## src/rtl/bf_run_controller.sv

```systemverilog
// Load/run sequencer for the brainfuck core: streams a program into code RAM,
// zeroes array RAM, then releases the core and hands both RAM ports over to it.
module bf_run_controller #(
  parameter int addrSize_code  = 9,
  parameter int addrSize_array = 9
) (
  input  logic                      clk,
  input  logic                      reset,
  input  logic                      rx_valid,
  input  logic [7:0]                rx_data,
  input  logic                      abort,
  output logic [addrSize_code-1:0]  code_addr,
  output logic [7:0]                code_wdata,
  output logic                      code_we,
  output logic [addrSize_array-1:0] array_addr,
  output logic [7:0]                array_wdata,
  output logic                      array_we,
  input  logic [addrSize_code-1:0]  core_addr_code,
  input  logic [addrSize_array-1:0] core_addr_array,
  input  logic [7:0]                core_dataOut_array,
  input  logic                      core_writeRq_array,
  input  logic                      core_done,
  output logic                      core_reset_n,
  output logic                      core_receivingChar,
  output logic                      busy,
  output logic                      run_done,
  output logic                      overflow,
  output logic [addrSize_code:0]    load_len
);

  localparam logic [addrSize_code-1:0]  CODE_LAST  = '1;
  localparam logic [addrSize_array-1:0] ARRAY_LAST = '1;
  localparam logic [addrSize_code:0]    CODE_SIZE  = {1'b1, {addrSize_code{1'b0}}};

  typedef enum logic [2:0] {
    S_IDLE  = 3'd0,
    S_LOAD  = 3'd1,
    S_CLEAR = 3'd2,
    S_RUN   = 3'd3,
    S_DONE  = 3'd4
  } state_t;

  state_t                    state_q, state_d;
  logic [addrSize_code-1:0]  ptr_q, ptr_d;
  logic                      load_end_q, load_end_d;
  logic                      code_we_q, code_we_d;
  logic [addrSize_code-1:0]  code_addr_q, code_addr_d;
  logic [7:0]                code_wdata_q, code_wdata_d;
  logic                      array_we_q, array_we_d;
  logic [addrSize_array-1:0] array_addr_q, array_addr_d;
  logic                      overflow_q, overflow_d;
  logic [addrSize_code:0]    load_len_q, load_len_d;

  logic                      accept;
  logic [addrSize_code-1:0]  cur_ptr;
  logic                      is_term;
  logic                      at_last;
  logic                      run_phase;

  always_ff @(posedge clk) begin
    if (!reset) begin
      state_q      <= S_IDLE;
      ptr_q        <= '0;
      load_end_q   <= 1'b0;
      code_we_q    <= 1'b0;
      code_addr_q  <= '0;
      code_wdata_q <= '0;
      array_we_q   <= 1'b0;
      array_addr_q <= '0;
      overflow_q   <= 1'b0;
      load_len_q   <= '0;
    end else begin
      state_q      <= state_d;
      ptr_q        <= ptr_d;
      load_end_q   <= load_end_d;
      code_we_q    <= code_we_d;
      code_addr_q  <= code_addr_d;
      code_wdata_q <= code_wdata_d;
      array_we_q   <= array_we_d;
      array_addr_q <= array_addr_d;
      overflow_q   <= overflow_d;
      load_len_q   <= load_len_d;
    end
  end

  // A byte starting a load (IDLE/DONE) always lands at address 0. load_end_q
  // marks the cycle the final code write is visible; no more bytes are taken.
  always_comb begin
    cur_ptr = (state_q == S_LOAD) ? ptr_q : '0;
    is_term = (rx_data == 8'h00);
    at_last = (cur_ptr == CODE_LAST);
    accept  = rx_valid && ((state_q == S_IDLE) || (state_q == S_DONE) ||
                           ((state_q == S_LOAD) && !load_end_q));
  end

  always_comb begin
    state_d      = state_q;
    ptr_d        = ptr_q;
    load_end_d   = 1'b0;
    code_we_d    = 1'b0;
    code_addr_d  = code_addr_q;
    code_wdata_d = code_wdata_q;
    array_we_d   = 1'b0;
    array_addr_d = array_addr_q;
    overflow_d   = overflow_q;
    load_len_d   = load_len_q;
    if (abort) begin
      state_d = S_IDLE;
    end else begin
      case (state_q)
        S_IDLE, S_DONE: begin
          if (rx_valid) begin
            state_d    = S_LOAD;
            overflow_d = 1'b0;
          end
        end
        S_LOAD: begin
          if (load_end_q) begin
            state_d      = S_CLEAR;
            array_we_d   = 1'b1;
            array_addr_d = '0;
          end
        end
        S_CLEAR: begin
          if (array_addr_q == ARRAY_LAST) begin
            state_d = S_RUN;
          end else begin
            array_we_d   = 1'b1;
            array_addr_d = array_addr_q + addrSize_array'(1);
          end
        end
        S_RUN: begin
          if (core_done) state_d = S_DONE;
        end
        default: state_d = S_IDLE;
      endcase

      if (accept) begin
        code_we_d    = 1'b1;
        code_addr_d  = cur_ptr;
        code_wdata_d = (at_last && !is_term) ? 8'h00 : rx_data;
        ptr_d        = cur_ptr + addrSize_code'(1);
        if (is_term) begin
          load_end_d = 1'b1;
          load_len_d = {1'b0, cur_ptr} + (addrSize_code + 1)'(1);
        end else if (at_last) begin
          load_end_d = 1'b1;
          overflow_d = 1'b1;
          load_len_d = CODE_SIZE;
        end
      end
    end
  end

  // RUN/DONE hand the RAM ports to the core; otherwise the controller drives them.
  always_comb begin
    run_phase          = (state_q == S_RUN) || (state_q == S_DONE);
    code_addr          = run_phase ? core_addr_code : code_addr_q;
    code_we            = run_phase ? 1'b0 : code_we_q;
    code_wdata         = code_wdata_q;
    array_addr         = run_phase ? core_addr_array : array_addr_q;
    array_wdata        = run_phase ? core_dataOut_array : 8'h00;
    array_we           = run_phase ? core_writeRq_array : array_we_q;
    core_reset_n       = run_phase;
    core_receivingChar = rx_valid && (state_q == S_RUN);
    busy               = (state_q == S_LOAD) || (state_q == S_CLEAR);
    run_done           = (state_q == S_DONE);
    overflow           = overflow_q;
    load_len           = load_len_q;
  end

endmodule
```

## config.mk

```make
export PLATFORM = ihp-sg13g2
export DESIGN_NAME = bf_run_controller
export DESIGN_NICKNAME = d
export VERILOG_FILES = /design/src/rtl/bf_run_controller.sv
export SDC_FILE = /design/constraint.sdc
export NUM_CORES = 1
export LEC_CHECK = 0
export BUFFER_PORTS_ARGS = -buffer_cell sg13g2_buf_2
export CORE_MARGIN = 20
export CORE_UTILIZATION = 40
export DETAILED_ROUTE_END_ITERATION = 12
export SLEW_MARGIN = 30
export SYNTH_ARGS = -nofsm -noshare
export SYNTH_HDL_FRONTEND = slang
export SYNTH_SLANG_ARGS = --single-unit
```

## constraint.sdc

```tcl
create_clock -name clk -period 3.4 [get_ports clk]
set_input_delay 0.85 -clock clk [delete_from_list [all_inputs] [get_ports clk]]
set_output_delay 0.85 -clock clk [all_outputs]
set_load 0.01 [all_outputs]
```

# [Word level (Yosys, flattened, before mapping)]
# Index checks and enable logic that the tools add are counted.
# Widths: inputs -> output; s select.
[classes] addsub=3 reduce_logical=21 mux=28 bitwise_logic=3 eq_ne=11
[ops] operator="$mux 9" n=5
[ops] operator="$mux 10" n=2
[ops] operator="$add 9x1->9 const B" n=2
[ops] operator="$eq 9x9->1 const B" n=2
[ops] operator="$pmux 9 s2" n=1
[ops] operator="$mux 8" n=2
[ops] operator="$mux 1" n=12
[ops] operator="$mux 3" n=4
[ops] operator="$pmux 3 s4" n=1
[ops] operator="$add 9x1->10 const B" n=1
[ops] operator="$ne 2x2->1 const B" n=5
[ops] operator="$logic_not 8->1" n=1
[ops] operator="$reduce_and 4->1" n=2
[ops] operator="$eq 3x2->1 const B" n=2
[ops] operator="$logic_and 1x1->1" n=4
[ops] operator="$logic_or 1x1->1" n=4
[ops] operator="$reduce_bool 2->1" n=2
[ops] operator="$reduce_or 2->1" n=2
[ops] operator="$eq 3x1->1 const B" n=1
[ops] operator="$eq 3x3->1 const B" n=1
[ops] operator="$logic_not 3->1" n=1
[ops] operator="$not 1->1" n=3
[ops] operator="$reduce_and 3->1" n=1
[ops] operator="$reduce_or 3->1" n=1
[ops] operator="3 further kinds" n=4
[word_totals] register_bits=52 out_inout_bits=51

# [Longest topological paths before layout]
# Gate-level depths: netlist of the first run.
[logic_depth] depth_word=6 mapped_depth=8 ltp_nobuf=5

# [Worst setup path after synthesis of the first run]
# Ideal clock, no wire load.
[synth_timing] path_kind="input port to output port" startpoint="in rx_valid" endpoint="out core_receivingChar" arrival_ns=1.037 t_required_ns=2.550 path_slack_ns=1.513 path_stages=2 cell_sequence="inv_1 > nor3_1"
[synth_between] elab_chain_cells=1
[synth_lines] element="start, declared" line_no="9" source="input logic rx_valid,"
[synth_lines] element="$logic_and 1x1->1" line_no="165" source="core_receivingChar = rx_valid && (state_q == S_RUN);"
[synth_lines] element="end, declared" line_no="24" source="output logic core_receivingChar,"
# Every way passes these cells.

# [Final worst setup path of the first run]
[layout_timing] startpoint="reg state_q[1]" endpoint="out code_addr[2]"
[layout_between] elab_chain_cells=3 elab_cells_between_ends=4 classes_between="2 x eq/ne; 1 x mux; 1 x reduce/logical"
[layout_lines] element="start, declared" line_no="43" source="state_t state_q, state_d;"
[layout_lines] element="start signal, assigned" line_no="73" source="state_q <= state_d;"
[layout_lines] element="$eq 3x2->1 / $eq 3x3->1 (equally long branches)" line_no="157" source="run_phase = (state_q == S_RUN) || (state_q == S_DONE);"
[layout_lines] element="$logic_or 1x1->1 (*)" line_no="157"
[layout_lines] element="$mux 9 (*)" line_no="158" source="code_addr = run_phase ? core_addr_code : code_addr_q;"
[layout_lines] element="end, declared" line_no="12" source="output logic [addrSize_code-1:0] code_addr,"
# Every way passes the cells marked *; elsewhere a longest branch is shown, timed or not.

==> flow_metrics.env, run 1 <==
export IMPL_drv_fanout=0
export IMPL_die_height_um=156.9
export IMPL_finalHoldViolations=0
export IMPL_holdWs_ns=0.2963
export IMPL_synth_cell_types=36
export IMPL_grt_use_total_pct=6.438
export IMPL_stdcell_count=504
export IMPL_cts_resized=0
export IMPL_cts_inserted_buffers=9
export IMPL_first_iter_violations=130
export IMPL_grt_max_degree=9
export IMPL_antenna_left=0
export IMPL_worst_path_dominant_cell_family="buffers and inverters"
export IMPL_postCtsSetupBuffers=0
export IMPL_metal4_length_um=177
export IMPL_grt_pass1_vias=2806
export IMPL_crit_path_end="code_addr[2]"
export IMPL_synth_area_leaders="dfrbpq_1 (47%), a21oi_1 (6.0%), o21ai_1 (5.5%)"
export IMPL_std_cell_rows=30
export IMPL_cts_max_level=3
export IMPL_startpoint="state_q[1]"
export IMPL_cp_slowest_stage_delay_ns=0.46
export IMPL_cp_common_cell="buf_1"
export IMPL_rsz0062_at_grt="no"
export IMPL_reg2regPathDepth=9
export IMPL_num_antenna_cells=0
export IMPL_min_path_type="flip-flop to flip-flop"
export IMPL_place_area_sq_mm=0.006575
export IMPL_skew_ns=0.005922
export IMPL_syn_instance_count=347
export IMPL_yosysTopAreaCellShare_pct=46.60
export IMPL_reg2reg_to="code_wdata[0]"
export IMPL_cts_root_buffer="buf_4"
export IMPL_dp_hpwl_mm=9.600
export IMPL_die_x_um=156.9
export IMPL_areaGrowthSynthToFinish_pct=23.07
export IMPL_routedLengthmetal2_mm=6.511
export IMPL_layout_drive_gt1_share_pct=21.43
export IMPL_antenna_found_initial=0
export IMPL_syn_area_sq_mm=0.005467
export IMPL_cp_max_fo=8
export IMPL_crit_buf_inv=4
export IMPL_place_gp_congestion=0.5230
export IMPL_worstPathCellList="buf_1 -> inv_1 -> o21ai_1 -> buf_1 -> mux2_1 -> buf_2"
export IMPL_wl_per_cell_um=23.47
export IMPL_end_kind="output port"
export IMPL_setup_violations_final=0
export IMPL_hold_buffers=0
export IMPL_max_freq_mhz=390.2
export IMPL_nNetsFinal=542
export IMPL_reg2reg_slack_ns=1.77
export IMPL_vdd_ir_drop_max_v=0.003185
export IMPL_clock_latency_ns=0.24
export IMPL_yosys_area_top_type="dfrbpq_1"
export IMPL_tightest_slew_ns=0.5637
export IMPL_dr_pass1_iters=4
export IMPL_slew_viol_final=0
export IMPL_cap_violations=0
export IMPL_seq_area_sq_mm=0.002547
export IMPL_via_count=2748
export IMPL_cts_sinks=52
export IMPL_drt_total_wl_mm=11.83
export IMPL_r2r_start="state_q[1]"
export IMPL_slew_headroom_pct=77.52
export IMPL_p_leak_uw=0.4295
export IMPL_io_pins=91
export IMPL_worstPathRequired_ns=2.55
export IMPL_finalCritPeriodShare_pct=75.37
export IMPL_status="complete, no violations"
export IMPL_drc_errors=0
export IMPL_clkTransAtPathRegs_ns=0.05
export IMPL_fin_total_pwr_uw=1132
export IMPL_nWellTaps=0
export IMPL_route_metal3_wl_mm=5.138
export IMPL_placed_cells=491
export IMPL_worstSetupStartpointType="flip-flop"
export IMPL_crit_type="flip-flop to output port"
export IMPL_final_area_sq_mm=0.006728
export IMPL_io_buffer_count=90
export IMPL_fp_coreArea_sq_mm=0.01323
export IMPL_worstPathArrival_ns=1.71
export IMPL_synth_area_per_cell_sq_um=15.75
export IMPL_cts_max_path_buffers=2
export IMPL_setup_tns_ns=0
export IMPL_multi_input_area_sq_mm=0.002584
export IMPL_dieArea_sq_mm=0.02462
export IMPL_cts_tree="built"
export IMPL_grt_overflow=0
export IMPL_power_density_mw_per_mm2=168.3
export IMPL_cp_slowest_cell="o21ai_1"
export IMPL_grt_pass1_wl_mm=17.81
export IMPL_yosysSeqAreaShare_pct=46.60
export IMPL_synth_warnings=1
export IMPL_via_per_inst=5.452
export IMPL_nFillCells=803
export IMPL_synth_seq_cells=52
export IMPL_fin_crit_ns=2.563
export IMPL_path_depth=6
export IMPL_initial_core_util_pct=41.33
==> synth_stat cells (all sizes together) <==
master and instances:
inv 10, nand2 41, nand3b 2, a21oi 38, nor4 2, nand3 25, buf 24, a22oi 11
nor2b 7, and3 4, nand2b 4, xnor2 3, and2 20, a21o 6, tiehi 1, or4 2
o21ai 33, xor2 3, dfrbpq 52, nor3 6, or2 3, or3 1, mux2 16, nand4 3
and4 7, nor2 23
==> where the power goes <==
part,switching [uW],internal [uW]
clock network,139,101
registers,2.12,830
logic,36.1,23.0
==> worst min-delay path by stage <==
stage	start	to	slack, ns	cells past startpoint
after floorplan	code_addr_q[1]	code_addr_q[1]	0.27	2
after global placement	code_wdata[3]	code_wdata[3]	0.28	2
after detailed placement	code_wdata[3]	code_wdata[3]	0.29	2
after CTS	code_wdata[3]	code_wdata[3]	0.30	2
after global routing	code_addr_q[8]	code_addr_q[8]	0.32	2
final	code_wdata[3]	code_wdata[3]	0.30	2
==> state kept, by name (all words and copies together) (netlist names) <==
register      cells
load_len         10
array_addr_q      9
code_addr_q       9
ptr_q             9
code_wdata        8
state_q           3
array_we_q        1
code_we_q         1
load_end_q        1
overflow          1
==> kinds of logic (layout without fill, tap and decap cells) <==
| family | after synthesis | after routing | synth area share (%) |
|---|---|---|---|
| AOI/OAI and AO/OA | 88 | 88 | 15.56 |
| DFF | 52 | 52 | 46.60 |
| muxes | 16 | 16 | 5.311 |
| other | 1 | 52 | 0.1328 |
| xor gates and xnor gates | 6 | 6 | 1.593 |
| buffers and inverters | 34 | 140 | 6.008 |
| and+or+nand+nor | 150 | 150 | 24.79 |
==> worst min-delay path: cells and delay by family, from the launching register on <==
kind               cells  cell delay [ns]
and+or+nand+nor        1             0.03
DFF                    1             0.18
AOI/OAI and AO/OA      1             0.05
==> cells in the final DEF, fill, tap and decap left out, types with 5 or more instances in the layout <==
cell / Yosys / layout
buf_2: 8 / 90
dfrbpq_1: 52 / 52
tiehi: 1 / 52
nand2_1: 41 / 41
a21oi_1: 36 / 36
o21ai_1: 33 / 33
buf_1: 11 / 27
nand3_1: 25 / 25
nor2_1: 20 / 20
and2_1: 19 / 19
mux2_1: 16 / 16
inv_1: 10 / 14
a22oi_1: 11 / 11
buf_4: 2 / 9
nor2b_1: 7 / 7
and4_1: 6 / 6
a21o_1: 6 / 6
nor3_1: 5 / 5
==> metrics by stage <==
stage,utilization [%],setup slack (ns)
after floorplan,-,1.513
after global placement,49.71,1.133
after detailed placement,49.71,1.068
after CTS,50.86,0.7911
after global routing,50.86,0.6602
final,50.86,0.8373
==> layer usage <==
metal / GRT usage, % / share of wire [%]
Metal2: 16.66 / 55
Metal3: 9.890 / 43
Metal4: 0 / 1.5
Metal5: 0 / 0.0085
==> area by class of cell <==
type,count,share of cell area (%)
Multi-Input combinational cell,260,38.40
Sequential cell,52,37.86
Timing Repair Buffer,117,15.05
Tie cell,52,5.609
Clock buffer,9,1.942
Inverter,10,0.8091
Clock inverter,4,0.3236
No activity file was read; power rests on OpenSTA's default activity.
==> inputs of run 2 (changes only) <==
--- a/config.mk
+++ b/config.mk
@@ -9,6 +9,7 @@
 export CORE_MARGIN = 20
 export CORE_UTILIZATION = 40
 export DETAILED_ROUTE_END_ITERATION = 12
+export PLACE_DENSITY = 0.66
 export SLEW_MARGIN = 30
 export SYNTH_ARGS = -nofsm -noshare
 export SYNTH_HDL_FRONTEND = slang
==> constraint.sdc (replaced) <==
create_clock -name clk -period 2.25 [get_ports clk]
set_input_delay 0.5625 -clock clk [delete_from_list [all_inputs] [get_ports clk]]
set_output_delay 0.5625 -clock clk [all_outputs]
set_load 0.01 [all_outputs]
==> flow_metrics.env, run 2 (synthesis results as in run 1) <==
export IMPL_finalCritPeriodShare_pct=82.29
export IMPL_first_iter_violations=137
export IMPL_cts_max_level=3
export IMPL_drt_total_wl_mm=11.63
export IMPL_p_int_uw=1443
export IMPL_max_freq_mhz=540.1
export IMPL_largest_reg_flops=10
export IMPL_clkTransAtPathRegs_ns=0.05
export IMPL_seq_area_sq_mm=0.002547
export IMPL_setup_violations_final=0
export IMPL_tightest_slew_ns=0.2574
export IMPL_layout_common_cells="buf_2 (90), dfrbpq_1 (52), tiehi (52), nand2_1 (41), a21oi_1 (36)"
export IMPL_p_seq_share_pct=73.7
export IMPL_dr_pass1_iters=4
export IMPL_worstPathRequired_ns=1.69
export IMPL_fp_coreArea_sq_mm=0.01323
export IMPL_cts_max_path_buffers=2
export IMPL_cts_sinks=52
export IMPL_grt_use_total_pct=6.348
export IMPL_nWellTaps=0
export IMPL_drc_errors=0
export IMPL_place_gp_congestion=0.5145
export IMPL_via_per_inst=5.448
export IMPL_nFillCells=814
export IMPL_dp_hpwl_mm=9.387
export IMPL_antenna_left=0
export IMPL_dieArea_sq_mm=0.02462
export IMPL_std_cell_rows=30
export IMPL_skew_ns=0.008826
export IMPL_nNetsFinal=547
export IMPL_end_kind="output port"
export IMPL_final_area_sq_mm=0.006788
export IMPL_die_x_um=156.9
export IMPL_grt_max_degree=9
export IMPL_clock_latency_ns=0.24
export IMPL_drv_fanout=0
export IMPL_grt_pass1_wl_mm=17.63
export IMPL_cts_resized=0
export IMPL_cts_root_buffer="buf_4"
export IMPL_via_count=2773
export IMPL_io_pins=91
export IMPL_cp_slowest_stage_delay_ns=0.19
export IMPL_utilization_pct=51.32
export IMPL_wl_per_cell_um=22.85
export IMPL_grt_pass1_vias=2761
export IMPL_mostFrequentLayoutCell="buf_2"
export IMPL_setup_tns_ns=0
export IMPL_worstSetupStartpointType="flip-flop"
export IMPL_cp_max_fo=8
export IMPL_worstPathCellList="nand2b_1 -> o21ai_1 -> buf_4 -> buf_1 -> mux2_1 -> buf_2"
export IMPL_p_leak_uw=0.4227
export IMPL_grt_overflow=0
export IMPL_switchingPower_uw=263.3
export IMPL_place_area_sq_mm=0.006613
export IMPL_cap_violations=0
export IMPL_min_path_type="flip-flop to flip-flop"
export IMPL_finalHoldViolations=0
export IMPL_postCtsSetupBuffers=0
export IMPL_swShare_pct=15.43
export IMPL_power_density_mw_per_mm2=251.5
export IMPL_p_clk_share_pct=21.0
export IMPL_rsz0062_at_grt="no"
export IMPL_cts_inserted_buffers=9
export IMPL_num_antenna_cells=0
export IMPL_fin_crit_ns=1.851
export IMPL_areaGrowthSynthToFinish_pct=24.16
export IMPL_fin_total_pwr_uw=1707
export IMPL_antenna_found_initial=0
export IMPL_cp_slowest_cell="dfrbpq_1"
export IMPL_slew_headroom_pct=89.73
export IMPL_hold_buffers=0
export IMPL_multi_input_area_sq_mm=0.002584
export IMPL_worstPathArrival_ns=1.29
export IMPL_initial_core_util_pct=41.33
export IMPL_slew_viol_final=0
export IMPL_cts_tree="built"
export IMPL_die_height_um=156.9
export IMPL_vdd_ir_drop_max_v=0.002229
export IMPL_layout_drive_gt1_share_pct=21.61
export IMPL_status="complete, no violations"
export IMPL_io_buffer_count=90
export IMPL_crit_type="flip-flop to output port"
export IMPL_p_comb_share_pct=5.3
## run 2: changes by cell type in the layout (fill, tap and decap cells not counted), sizes merged
cell	delta
buf	+5
## run 2: critical path: cells and delay by family, from the launching register on
| family | cells | cell delay [ns] |
|---|---|---|
| AO/OA/AOI/OAI | 1 | 0.13 |
| buffers and inverters | 3 | 0.38 |
| flip-flops | 1 | 0.19 |
| multiplexers | 1 | 0.19 |
| AND/OR/NAND/NOR | 1 | 0.16 |
## run 2: cell type report
cell class                 instances  share of cell area [%]
multi-input combinational        260                   38.06
clock buffer                       9                   1.925
sequential                        52                   37.53
tie                               52                   5.560
clock inverter                     4                  0.3208
inverter                          10                  0.8019
timing repair buffer             122                   15.80
## run 2: power groups by stage
stage	sequential [uW]	clock, uW	combinational, uW
floorplan	1280	0	49.6
global placement	1280	0	87.7
detailed placement	1280	0	88.9
CTS	1260	374	89.4
global route	1260	405	101
finish	1260	359	89.8
## run 2: final timing paths
check,slack (ns),cells after the start,to,startpoint
setup / recovery,0.40,6,array_addr[2],state_q[2]
hold / removal,0.30,2,code_addr_q[7],code_addr_q[7]
setup reg to reg,0.81,7,code_wdata[6],state_q[2]
hold reg to reg,0.30,2,code_addr_q[7],code_addr_q[7]
## run 2: layer usage
metal | vias to the layer above | wire [um] | global-route usage (%)
Metal3 | 44 | 5156 | 9.731
Metal5 | - | 0 | 0
Metal2 | 1213 | 6283 | 16.45
Metal1 | 1516 | - | -
Metal4 | 0 | 194 | 0
## run 2: per-stage QoR
step | setup WS, ns | hold slack (ns) | std cells
after floorplan | 0.7335 | 0.2730 | 398
after global placement | 0.4526 | 0.2849 | 494
after detailed placement | 0.3850 | 0.2894 | 494
after CTS | 0.1064 | 0.3041 | 507
after global routing | 0.2783 | 0.3231 | 509
final | 0.3985 | 0.2995 | 509
==> inputs of run 3 (changes only) <==
--- a/config.mk
+++ b/config.mk
@@ -5,11 +5,11 @@
 export SDC_FILE = /design/constraint.sdc
 export NUM_CORES = 1
 export LEC_CHECK = 0
+export ABC_AREA = 1
 export BUFFER_PORTS_ARGS = -buffer_cell sg13g2_buf_2
 export CORE_MARGIN = 20
 export CORE_UTILIZATION = 40
 export DETAILED_ROUTE_END_ITERATION = 12
-export PLACE_DENSITY = 0.66
 export SLEW_MARGIN = 30
 export SYNTH_ARGS = -nofsm -noshare
 export SYNTH_HDL_FRONTEND = slang
==> constraint.sdc (replaced) <==
create_clock -name clk -period 1.9 [get_ports clk]
set_input_delay 0.475 -clock clk [delete_from_list [all_inputs] [get_ports clk]]
set_output_delay 0.475 -clock clk [all_outputs]
set_load 0.01 [all_outputs]
==> flow_metrics.env, run 3 <==
export IMPL_antenna_found_initial=0
export IMPL_dieArea_sq_mm=0.02322
export IMPL_nWellTaps=0
export IMPL_via_per_inst=5.292
export IMPL_grt_max_degree=9
export IMPL_whs_path_depth=2
export IMPL_std_cell_rows=29
export IMPL_slew_viol_final=0
export IMPL_p_int_uw=1792
export IMPL_synth_seq_cells=52
export IMPL_cp_max_fo=5
export IMPL_initial_core_util_pct=41.22
export IMPL_r2r_start="state_q[0]"
export IMPL_finalHoldViolations=0
export IMPL_cts_root_buffer="buf_4"
export IMPL_cts_inserted_buffers=9
export IMPL_utilization_pct=53.32
export IMPL_layout_common_cells="buf_2 (91), tiehi (52), dfrbpq_1 (51), a21oi_1 (50), nand2_1 (36)"
export IMPL_rsz0062_at_grt="no"
export IMPL_p_leak_uw=0.3802
export IMPL_power_density_mw_per_mm2=332.4
export IMPL_cts_sinks=52
export IMPL_synth_cell_types=26
export IMPL_cp_slowest_stage_delay_ns=0.25
export IMPL_layout_drive_gt1_share_pct=23.67
export IMPL_reg2reg_to="load_len[5]"
export IMPL_die_x_um=152.4
export IMPL_switchingPower_uw=380.3
export IMPL_worstPathRequired_ns=1.42
export IMPL_worstHoldStart="overflow"
export IMPL_p_clk_share_pct=19.2
export IMPL_p_seq_share_pct=70.7
export IMPL_vdd_ir_drop_max_v=0.007911
export IMPL_place_gp_congestion=0.6130
export IMPL_die_height_um=152.4
export IMPL_hold_buffers=0
export IMPL_grt_use_metal3_pct=10.87
export IMPL_crit_type="flip-flop to output port"
export IMPL_fin_crit_ns=1.782
export IMPL_via_count=2683
export IMPL_drt_total_wl_mm=11.15
export IMPL_cp_slowest_cell="dfrbpq_1"
export IMPL_nFillCells=730
export IMPL_mostFrequentLayoutCell="buf_2"
export IMPL_syn_area_sq_mm=0.005053
export IMPL_areaGrowthSynthToFinish_pct=29.37
export IMPL_setup_tns_ns=0
export IMPL_ys_flop_type="dfrbpq_1"
export IMPL_worstPathCellList="nor2_2 -> nand2_1 -> inv_1 -> nor2_2 -> buf_1 -> buf_1 -> mux2_1 -> buf_2"
export IMPL_grt_util_metal2_pct=15.65
export IMPL_netlist_top_cells_count="dfrbpq_1 (52), a21oi_1 (50), nand2_1 (36)"
export IMPL_yosysSeqAreaShare_pct=50.42
export IMPL_status="complete, no violations"
export IMPL_grt_overflow=0
export IMPL_io_pins=91
export IMPL_swShare_pct=17.50
export IMPL_finalCritPeriodShare_pct=93.80
export IMPL_skew_ns=0.006135
export IMPL_setup_violations_final=0
export IMPL_grt_util_metal4_pct=0
export IMPL_synth_area_per_cell_sq_um=15.13
export IMPL_grt_pass1_wl_mm=17.31
export IMPL_grt_busiest_layer="Metal2"
export IMPL_hold_end="overflow"
export IMPL_dr_pass1_iters=4
export IMPL_clkTransAtPathRegs_ns=0.05
export IMPL_slew_headroom_pct=91.17
export IMPL_drc_errors=0
export IMPL_end_kind="output port"
export IMPL_tightest_slew_ns=0.2214
export IMPL_cts_tree="built"
export IMPL_cap_violations=0
export IMPL_clock_latency_ns=0.24
export IMPL_grt_use_total_pct=6.499
export IMPL_io_buffer_count=90
export IMPL_fp_coreArea_sq_mm=0.01226
export IMPL_synth_area_leaders="dfrbpq_1 (50%), a21oi_1 (9.0%), nand2_1 (5.2%)"
export IMPL_cts_max_path_buffers=2
export IMPL_grt_pass1_vias=2733
export IMPL_yosysTopAreaCellShare_pct=50.42
export IMPL_worstSetupStartpointType="flip-flop"
export IMPL_cts_max_level=3
export IMPL_max_freq_mhz=561.1
export IMPL_yosysMostFrequentCell="dfrbpq_1"
export IMPL_p_comb_share_pct=10.1
export IMPL_reg2regPathDepth=11
export IMPL_min_path_type="flip-flop to flip-flop"
export IMPL_nNetsFinal=545
export IMPL_reg2reg_slack_ns=0.18
export IMPL_largest_reg_flops=10
export IMPL_drv_fanout=0
export IMPL_antenna_left=0
export IMPL_wl_per_cell_um=22.00
export IMPL_yosys_area_top_type="dfrbpq_1"
export IMPL_worstPathArrival_ns=1.31
export IMPL_num_antenna_cells=0
export IMPL_dp_hpwl_mm=9.238
export IMPL_first_iter_violations=194
export IMPL_syn_instance_count=334
export IMPL_synth_warnings=1
-- run 3: logic make-up (layout without fill, tap and decap cells) --
family	Yosys count	after routing	share of synthesized area, %
AND/OR/NAND/NOR	142	142	24.35
flip-flops	52	52	50.42
AO/OA/AOI/OAI	79	79	14.39
XOR/XNOR	1	1	0.2873
other	1	52	0.1436
multiplexers	11	11	3.950
buffers and inverters	48	170	6.463
-- run 3: worst max-delay path: cells and delay by family, from the launching register on --
kind	cells	cell delay, ns
AND/OR/NAND/NOR	3	0.26
buffers and inverters	4	0.39
flip-flops	1	0.25
multiplexers	1	0.18
-- run 3: final cells by class --
type                            count  area, sq um  share of cell area [%]
Sequential cell                    52         2549                   39.00
Multi-Input combinational cell    233         2186                   33.44
Timing Repair Buffer              125         1089                   16.65
Tie cell                           52        377.4                   5.773
Inverter                           32        183.3                   2.803
Clock buffer                        9        130.6                   1.998
Clock inverter                      4        21.77                  0.3331
-- run 3: power groups by stage --
stage | registers, uW | clock network [uW] | logic, uW
floorplan | 1550 | 0 | 125
global placement | 1560 | 0 | 213
detailed placement | 1560 | 0 | 216
CTS | 1530 | 442 | 217
global route | 1540 | 477 | 244
finish | 1540 | 418 | 219
-- run 3: layer usage --
metal / part of all wire, % / wire, um
Metal5: 0 / 0
Metal4: 1.2 / 137
Metal3: 47 / 5208
Metal2: 52 / 5806
-- run 3: how the worst max path moves through the flow --
stage | from | end | slack (ns) | depth (start not counted)
2_1_floorplan | state_q[0] | array_addr[4] | 0.38 | 7
3_3_place_gp | state_q[0] | array_wdata[7] | 0.15 | 9
3_5_place_dp | state_q[0] | array_wdata[4] | 0.12 | 9
4_1_cts | state_q[0] | array_wdata[4] | 0.01 | 9
5_1_grt | state_q[0] | code_addr[3] | 0.005 | 8
6_report | state_q[0] | code_addr[3] | 0.12 | 8
-- run 3: timing repair --
item,in CTS,in global routing
cloned,0,0
resized for setup,3,2
setup endpoints to repair,22,17
pin swaps,0,2
setup buffers,0,4
-- run 3: per-stage QoR --
step | hold WS (ns) | area (sq um) | total power (uW) | setup slack, ns | cells
CTS | 0.3101 | 6505 | 2194 | 0.01146 | 503
global route | 0.3298 | 6537 | 2256 | 0.004565 | 507
floorplan | 0.2692 | 5423 | 1678 | 0.3753 | 385
detailed placement | 0.2963 | 6338 | 1772 | 0.1193 | 490
global placement | 0.2928 | 6338 | 1769 | 0.1455 | 490
finish | 0.3025 | 6537 | 2173 | 0.1179 | 507
